### src/rtl/zeroriscy_defines.sv
// Shared PPU definitions: op width, default lane count, serializer FSM states and the
// posit NaR helper.
package zeroriscy_defines;

    localparam int unsigned PPU_OP_WIDTH    = 4;
    localparam int unsigned PPU_NUM_DEFAULT = 2;

    typedef enum logic [1:0] {
        IDLE,
        ISSUE,
        WAIT,
        RESP
    } ppu_ser_state_e;

    // Posit NaR of the given width: MSB set, all other bits clear.
    function automatic logic [31:0] ppu_nar(input int unsigned width);
        return 32'(1) << (width - 1);
    endfunction

endpackage

### src/rtl/ppu_lane_serializer.sv
// Time-multiplexes one narrow PPU core over the PPU_NUM posit lanes of a 32-bit request.
// Optional watchdog on the core response: define PPU_SERIALIZER_TIMEOUT_EN.
module ppu_lane_serializer
    import zeroriscy_defines::*;
#(
    parameter int unsigned PPU_NUM        = PPU_NUM_DEFAULT,
    parameter int unsigned TIMEOUT_CYCLES = 64,
    localparam int unsigned LANE_W        = 32 / PPU_NUM
) (
    input  logic                    clk,
    input  logic                    rst,
    input  logic                    ppu_valid_in,
    input  logic [31:0]             ppu_in1,
    input  logic [31:0]             ppu_in2,
    input  logic [PPU_OP_WIDTH-1:0] ppu_op,
    output logic [31:0]             ppu_out,
    output logic                    ppu_valid_o,
    output logic                    core_valid_o,
    output logic [LANE_W-1:0]       core_in1,
    output logic [LANE_W-1:0]       core_in2,
    output logic [PPU_OP_WIDTH-1:0] core_op,
    input  logic [LANE_W-1:0]       core_out_i,
    input  logic                    core_valid_i
`ifdef PPU_SERIALIZER_TIMEOUT_EN
    ,
    output logic                    ppu_timeout_o
`endif
);

    localparam int unsigned LaneIdxW = (PPU_NUM > 1) ? $clog2(PPU_NUM) : 1;
    localparam logic [LaneIdxW-1:0] LastLane = LaneIdxW'(PPU_NUM - 1);

    if (!(PPU_NUM == 1 || PPU_NUM == 2 || PPU_NUM == 4) || TIMEOUT_CYCLES < 1) begin : g_bad_cfg
        $error("ppu_lane_serializer: PPU_NUM must be 1, 2 or 4 and TIMEOUT_CYCLES >= 1");
    end

    ppu_ser_state_e          state_q;
    logic [31:0]             in1_q, in2_q, res_q, ppu_out_q;
    logic [LaneIdxW-1:0]     lane_q, lane_inc;
    logic [LANE_W-1:0]       core_in1_q, core_in2_q, lane_res;
    logic [PPU_OP_WIDTH-1:0] core_op_q;
    logic                    core_valid_q, ppu_valid_q;
    logic                    lane_done;
    logic [31:0]             res_next;

`ifdef PPU_SERIALIZER_TIMEOUT_EN
    localparam int unsigned CntW = $clog2(TIMEOUT_CYCLES + 1);
    localparam logic [31:0] NarWord = ppu_nar(LANE_W);

    logic [CntW-1:0] wd_cnt_q;
    logic            timeout_q;
    logic            wd_expired;

    assign wd_expired    = (wd_cnt_q == CntW'(TIMEOUT_CYCLES - 1));
    assign ppu_timeout_o = timeout_q;
`endif

    always_comb begin
        lane_inc  = lane_q + 1'b1;
        lane_done = core_valid_i;
        lane_res  = core_out_i;
`ifdef PPU_SERIALIZER_TIMEOUT_EN
        // Real data wins if it shows up on the very cycle the watchdog fires.
        lane_done = core_valid_i | wd_expired;
        lane_res  = core_valid_i ? core_out_i : NarWord[LANE_W-1:0];
`endif
        res_next                          = res_q;
        res_next[LANE_W*lane_q +: LANE_W] = lane_res;
    end

    always_ff @(posedge clk) begin
        if (rst) begin
            state_q      <= IDLE;
            lane_q       <= '0;
            in1_q        <= '0;
            in2_q        <= '0;
            res_q        <= '0;
            ppu_out_q    <= '0;
            ppu_valid_q  <= 1'b0;
            core_valid_q <= 1'b0;
            core_in1_q   <= '0;
            core_in2_q   <= '0;
            core_op_q    <= '0;
`ifdef PPU_SERIALIZER_TIMEOUT_EN
            wd_cnt_q     <= '0;
            timeout_q    <= 1'b0;
`endif
        end else begin
            core_valid_q <= 1'b0;
            ppu_valid_q  <= 1'b0;
            unique case (state_q)
                IDLE: begin
                    if (ppu_valid_in) begin
                        in1_q        <= ppu_in1;
                        in2_q        <= ppu_in2;
                        core_op_q    <= ppu_op;
                        lane_q       <= '0;
                        core_in1_q   <= ppu_in1[LANE_W-1:0];
                        core_in2_q   <= ppu_in2[LANE_W-1:0];
                        core_valid_q <= 1'b1;
                        state_q      <= ISSUE;
                    end
                end
                ISSUE: begin
`ifdef PPU_SERIALIZER_TIMEOUT_EN
                    wd_cnt_q <= '0;
`endif
                    state_q  <= WAIT;
                end
                WAIT: begin
                    if (lane_done) begin
                        res_q <= res_next;
                        if (lane_q == LastLane) begin
                            ppu_out_q   <= res_next;
                            ppu_valid_q <= 1'b1;
                            state_q     <= RESP;
                        end else begin
                            lane_q       <= lane_inc;
                            core_in1_q   <= in1_q[LANE_W*lane_inc +: LANE_W];
                            core_in2_q   <= in2_q[LANE_W*lane_inc +: LANE_W];
                            core_valid_q <= 1'b1;
                            state_q      <= ISSUE;
                        end
                    end
`ifdef PPU_SERIALIZER_TIMEOUT_EN
                    if (wd_expired && !core_valid_i) begin
                        timeout_q <= 1'b1;
                    end else if (!lane_done) begin
                        wd_cnt_q <= wd_cnt_q + 1'b1;
                    end
`endif
                end
                RESP: begin
                    state_q <= IDLE;
                end
                default: begin
                    state_q <= IDLE;
                end
            endcase
        end
    end

    assign ppu_out      = ppu_out_q;
    assign ppu_valid_o  = ppu_valid_q;
    assign core_valid_o = core_valid_q;
    assign core_in1     = core_in1_q;
    assign core_in2     = core_in2_q;
    assign core_op      = core_op_q;

endmodule

### config.mk
export PLATFORM = asap7
export DESIGN_NAME = ppu_lane_serializer
export DESIGN_NICKNAME = d
export VERILOG_FILES = /design/src/rtl/zeroriscy_defines.sv /design/src/rtl/ppu_lane_serializer.sv
export SDC_FILE = /design/constraint.sdc
export NUM_CORES = 1
export LEC_CHECK = 0
export ABC_AREA = 1
export ABC_CLOCK_PERIOD_IN_PS = 310
export BUFFER_PORTS_ARGS = -buffer_cell BUFx2_ASAP7_75t_R
export CORE_MARGIN = 0.5
export CORE_UTILIZATION = 52
export CORNER = WC
export DETAILED_ROUTE_END_ITERATION = 7
export HOLD_SLACK_MARGIN = 12.0
export PLACE_DENSITY = 0.89
export SLEW_MARGIN = 10
export SYNTH_ARGS = -nofsm -noshare
export SYNTH_HDL_FRONTEND = slang
export SYNTH_SLANG_ARGS = --single-unit
export TNS_END_PERCENT = 1
### constraint.sdc
# times in ps, capacitances in fF
create_clock -name clk -period 310 [get_ports clk]
set_input_delay 15.5 -clock clk [delete_from_list [all_inputs] [get_ports clk]]
set_output_delay 15.5 -clock clk [all_outputs]
set_load 1 [all_outputs]
==> results.md, run 1 <==
- Status: complete, but fails checks
- Failing checks: negative setup slack
- Die width: 16.4 µm
- All-Layer GR Usage: 0.145
- Post-DRT Antenna Nets: 0
- Setup crit end kind: flip-flop
- CP delay by family, top: flip-flops
- Buffers on Ports: 157
- Cell taking the most area after synthesis: DFFHQNx1
- Placer Congestion: 0.547
- First-pass GRT wire length: 4970 µm
- Core area: 232 µm²
- Sink Count: 168
- Area Overhead vs Synth: 44.5%
- Clock slew at reported path FFs: 28 ps
- Die height: 16.4 µm
- Setup TNS: -3888 ps
- CP max FO: 7
- Hold Slack: 13.1 ps
- Vias: 10945
- Total grt overflow: 0
- Initial core utilization: 0.533
- Setup crit end: core_in2[6]
- Sequential share of the synthesized area: 0.396
- Peak VDD IR: 4820 µV
- Drt pass-1 iters: 4
- Vias per cell: 6.83
- Fillers: 804
- Yosys top cell area share: 0.396
- Worst EP required: 411 ps
- Number of clock buffers inserted by TritonCTS: 17
- CP most frequent cell: NOR2x1
- CP max stage cell: DFFHQNx3
- H-tree depth: 4
- FF-to-FF Start: lane_q
- Slew headroom: 0.459
- Worst Path Arrival: 469 ps
- Critical path startpoint: lane_q
- Synth Area per Inst: 0.127 µm²
- Wire per inst: 2.18 µm
- Setup CP Type: flip-flop to flip-flop
- Power per cell area: 8420 nW/µm²
- Mapped Nets: 1061
- CTS tree: built
- Max Slew Vio Count: 0
- Final WS setup: -57.8 ps
- Routed wire length: 3500 µm
- Setup crit start kind: flip-flop
- Full die area: 270 µm²
- Final setup violation count: 135
- Nets: 1566
- Tmin final: 368 ps
- ANT cells: 0
- Hold path depth: 6
- Worst reg2reg path depth: 7
- Worst stage delay on the critical path: 125 ps
- Class of the tightest hold or removal check: primary input to flip-flop
- Count of cell types in the netlist: 17
- Largest net degree at the start of global routing: 49
- Max Cap Viol: 0
- Unrepaired setup endpoints after global routing: true
- #FFs+latches synth: 168
- 1st-iter DRT viols: 205
- Post-synthesis instance total: 973
- Reg2reg end: core_in2[6]
- Hold Vio Cnt, Final: 0
- Rows: 56
- Worst-path cell chain: BUFx12f, BUFx6f, NOR2x1, OAI21x1, NAND2x1, NOR2x2, NOR2x1
- Clk_skew: 10.9 ps
- Boundary Pins: 158
- Top cells by area, synth: DFFHQNx1 (40%), AOI21x1 (12%), NOR2x1 (11%), OAI21x1 (9.4%), NAND2x1 (8.5%)
- Yosys warning total: 1
- Clock Tree Root: BUFx4
- Vias in the first global route: 10194
- Mapped Area: 124 µm²
- Worst Tran Pin Value: 173 ps
- Stages on the worst setup path: 7
- Detailed placer's ending HPWL: 1790 µm
- Worst-skew pair later-pin latency: 129 ps
- Clock Tree Buf Depth: 2
- DRC: 0
- Reg2reg setup slack: -58 ps
- Tcrit/Tclk final: 1.19
- Fmax: 2.72 GHz
- Share of cells above drive strength 1: 0.478
- Buf+Inv Stages, Crit Path: 2
- Leak: 2350 nW
==> logic make-up (layout without fill, tap and decap cells) <==
family / count (synthesis) / in the layout / synth area share
simple gates: 289 / 289 / 0.208
buf+inv: 156 / 674 / 0.0777
flops: 168 / 168 / 0.396
compound gates: 360 / 360 / 0.318
==> cell usage after synthesis (all sizes together) <==
| library cell | number |
|---|---|
| DFFHQN | 168 |
| NOR2 | 160 |
| AOI21 | 132 |
| NAND2 | 122 |
| OAI21 | 100 |
| BUF | 81 |
| INV | 75 |
| OA21 | 75 |
| AO21 | 53 |
| AND3 | 3 |
| AND2 | 2 |
| NAND3 | 2 |
==> metrics by stage <==
step                area (µm²)  worst slack [ps]  utilization  cells  total power, mW
finish                     179             -57.8        0.770   1603             1.50
global route               179             -67.6        0.770   1603             1.53
CTS                        171             -36.2        0.739   1522             1.46
detailed placement         142             -66.5        0.612   1230            0.876
global placement           142             -55.6        0.612   1230            0.872
floorplan                  126             -30.5            -    973            0.811
==> how the worst min path moves through the flow <==
stage,from,to,slack [ps]
6_report,core_out_i[2],ppu_out[2],13
5_1_grt,core_out_i[2],ppu_out[2],13
4_1_cts,ppu_in1[18],in1_q[18],-28
3_5_place_dp,ppu_op[2],core_op[2],54
3_3_place_gp,ppu_op[0],core_op[0],53
2_1_floorplan,ppu_op[0],core_op[0],27
==> where the power goes <==
group / leakage (nW) / total [mW] / switching [mW] / internal [mW]
clock network: 139 / 0.556 / 0.231 / 0.325
logic: 1760 / 0.360 / 0.185 / 0.174
registers: 454 / 0.588 / 0.0275 / 0.560
total: 2350 / 1.50 / 0.444 / 1.06
==> area by class of cell <==
| cell class | count | area (µm²) | share of cell area |
|---|---|---|---|
| flip-flops and latches | 168 | 49.0 | 0.274 |
| clock buffers | 22 | 5.55 | 0.0311 |
| repair buffers | 567 | 47.7 | 0.267 |
| clock inverters | 10 | 2.87 | 0.0161 |
| inverters | 75 | 3.53 | 0.0198 |
| multi-input cells | 649 | 66.7 | 0.373 |
| well taps | 112 | 3.27 | 0.0183 |
==> placed cells by master, fill, tap and decap left out, drive strengths merged <==
cell type / n
AND2: 2
AND3: 3
AO21: 53
AOI21: 132
BUF: 589
CKINVDC: 8
DFFHQN: 168
INV: 77
NAND2: 122
NAND3: 2
NOR2: 160
OA21: 75
OAI21: 100
==> registers in the layout, summed over array words and instances (netlist names) <==
signal / flops
core_in1: 16
core_in2: 16
core_op: 4
core_valid_o: 1
in1_q: 32
in2_q: 32
lane_q: 1
ppu_out: 32
ppu_valid_o: 1
res_q: 31
state_q: 2
==> worst reg2reg max path: stages, from the launching register on <==
cell and delay, ps:
DFFHQNx3 125, BUFx12f 45, BUFx6f 36, NOR2x1 27
OAI21x1 21, NAND2x1 38, NOR2x2 27, NOR2x1 22
==> layer usage <==
| layer | wire length, µm | share of wire | global-route usage |
|---|---|---|---|
| M2 | 1070 | 0.31 | 0.292 |
| M3 | 1910 | 0.55 | 0.333 |
| M4 | 366 | 0.10 | 0.0335 |
| M5 | 151 | 0.043 | 0.0421 |
| M6 | 0 | 0 | 0 |
| M7 | 0 | 0 | 0 |
==> timing repair <==
action | 4_1_cts | 5_1_grt
hold buffers | 255 | 74
cloned | 3 | 2
pin swaps | 4 | 4
setup buffers | 2 | 7
endpoints found under the hold margin | 168 | 44
gates resized for setup | 53 | 20
setup endpoints to repair | 166 | 165
Power figures use the tool's default switching activity.
==> inputs of run 2 (changes only) <==
TNS_END_PERCENT = default   (was 1)
==> run 2 against run 1 <==
The run still ends with negative setup slack unresolved. Fmax is essentially flat. Combinational power grew 2%. Critical path depth is the same. Sequential power is essentially flat. Total power shrank 3.8%. Cell count grew 0.44%. First-iteration DRC count shrank 21%. Flip-flop and latch count is the same. Clock-buffer cell count is the same. Sequential share of layout area shrank 0.27 points. Hold slack gained 1.8 ps. Die area is the same. Critical endpoint is now core_in2[8].
==> results.md, run 2 (synthesis results as in run 1) <==
- Worst Path Arrival: 469 ps (about the same)
- Tcrit/Tclk final: 1.19 (about the same)
- Class of the tightest hold or removal check: primary input to flip-flop
- Setup TNS: -6013 ps (-2124 ps)
- Fillers: 805 (+0.12%)
- Clock Tree Root: BUFx4
- Number of clock buffers inserted by TritonCTS: 17 (unchanged)
- Slew headroom: 0.540 (+0.0810)
- Worst EP required: 410 ps (about the same)
- Buffers on Ports: 157 (unchanged)
- Sink Count: 168 (unchanged)
- First-pass GRT wire length: 5000 µm (+0.66%)
- Worst-skew pair later-pin latency: 127 ps (-3 ps)
- H-tree depth: 4 (unchanged)
- Vias in the first global route: 10335 (+1.4%)
- Status: complete, but fails checks
- Total power draw: 1.45 mW (-3.8%)
- Worst Tran Pin Value: 147 ps (-25.9 ps)
- Total grt overflow: 0 (unchanged)
- Hold Vio Cnt, Final: 0 (unchanged)
- Final setup violation count: 165 (+22%)
- Share of cells above drive strength 1: 0.507 (+0.0291)
- CTS tree: built
- Max Cap Viol: 0 (unchanged)
- Setup crit start kind: flip-flop
- Leak: 2410 nW (+2.7%)
- Vias: 10920 (-0.23%)
- Failing checks: negative setup slack
- Tmin final: 368 ps (+0.366 ps)
- Wire per inst: 2.16 µm (-0.92%)
- Max Slew Vio Count: 0 (unchanged)
- Area Overhead vs Synth: 46.0%
- Nets: 1573 (+0.45%)
- DRC: 0 (unchanged)
- Setup crit end kind: flip-flop
- CP max FO: 7 (unchanged)
- Fin util: 0.778 (+0.00773)
- Placer Congestion: 0.541 (-1.0%)
- ANT cells: 0 (unchanged)
- Boundary Pins: 158 (unchanged)
- Commonest non-fill, non-tap cell in the layout: BUFx2
- Full die area: 270 µm² (unchanged)
- Rows: 56 (unchanged)
- Detailed placer's ending HPWL: 1730 µm (-3.3%)
- Largest net degree at the start of global routing: 34 (-31%)
- Die width: 16.4 µm (unchanged)
- Power per cell area: 8020 nW/µm² (-4.7%)
- Initial core utilization: 0.533 (unchanged)
- Post-DRT Antenna Nets: 0 (unchanged)
- Die height: 16.4 µm (unchanged)
- Peak VDD IR: 4440 µV (-7.9%)
- Fmax: 2.72 GHz (about the same)
- Commonest non-fill, non-tap cells in the layout: BUFx2 (495), DFFHQNx1 (167), AOI21x1 (132), NAND2x1 (110), NOR2x1 (110)
- Routed wire length: 3480 µm (-0.49%)
- 1st-iter DRT viols: 161 (-21%)
- Clock slew at reported path FFs: 26 ps (-2 ps)
- Drt pass-1 iters: 4 (unchanged)
- Vias per cell: 6.78 (-0.66%)
- Core area: 232 µm² (unchanged)
- Unrepaired setup endpoints after global routing: true
- Clock Tree Buf Depth: 2 (unchanged)
- Setup CP Type: flip-flop to flip-flop
- All-Layer GR Usage: 0.146 (+0.000497)
- Clk_skew: 9.92 ps (-0.948 ps)
- Final WS setup: -58.1 ps (-0.366 ps)
## run 2: layout make-up
cell class / instances / area, µm² / area share
inverters: 75 / 3.51 / 0.0195
clock inverters: 10 / 1.87 / 0.0103
repair buffers: 574 / 49.3 / 0.273
clock buffers: 22 / 4.77 / 0.0264
flip-flops and latches: 168 / 49.0 / 0.272
multi-input cells: 649 / 68.7 / 0.381
well taps: 112 / 3.27 / 0.0181
## run 2: report_power, final
| part | total (mW) | switching [mW] | internal [mW] |
|---|---|---|---|
| Sequential | 0.590 | 0.0300 | 0.560 |
| Clock | 0.492 | 0.219 | 0.272 |
| Combinational | 0.366 | 0.187 | 0.177 |
## run 2: through the flow
stage	area (µm²)	std cells	worst slack (ps)	hold slack (ps)
after floorplan	127	973	-30.5	26.8
after global placement	142	1237	-41.8	54.4
after detailed placement	142	1237	-45.8	55.3
after CTS	173	1545	-35.5	-26.2
after global routing	180	1610	-72.9	13.5
final	180	1610	-58.1	14.9
## run 2: repair_timing
action	CTS	global route
gates cloned	8	2
pin swaps	22	28
endpoints found under the setup margin	166	166
gates resized for setup	75	52
setup buffers	9	3
hold endpoints to repair	166	34
hold buffers	259	60
## run 2: per-layer routing
layer / vias to the layer above / GRT usage / wire (µm)
M1: 4163 / - / -
M2: 5811 / 0.289 / 1020
M3: 808 / 0.342 / 1980
M4: 138 / 0.0288 / 332
M5: 0 / 0.0404 / 137
M6: 0 / 0 / 0
M7: - / 0 / 0
## run 2: worst paths after layout
kind / start / cells after the start / slack [ps] / end
setup / recovery: lane_q / 7 / -58 / core_in2[8]
hold / removal: core_out_i[0] / 6 / 15 / res_q[16]
hold reg to reg: core_op[0] / 1 / 77 / core_op[0]
setup reg to reg: lane_q / 7 / -58 / core_in2[8]
## run 2: worst max-delay path, stage by stage (launching register included)
cell and delay (ps):
DFFHQNx3 114, BUFx12f 42, NAND2x2 21, OAI21x1 30, INVx4 38, BUFx6f 45
NOR2x1 25, NOR2x1 23
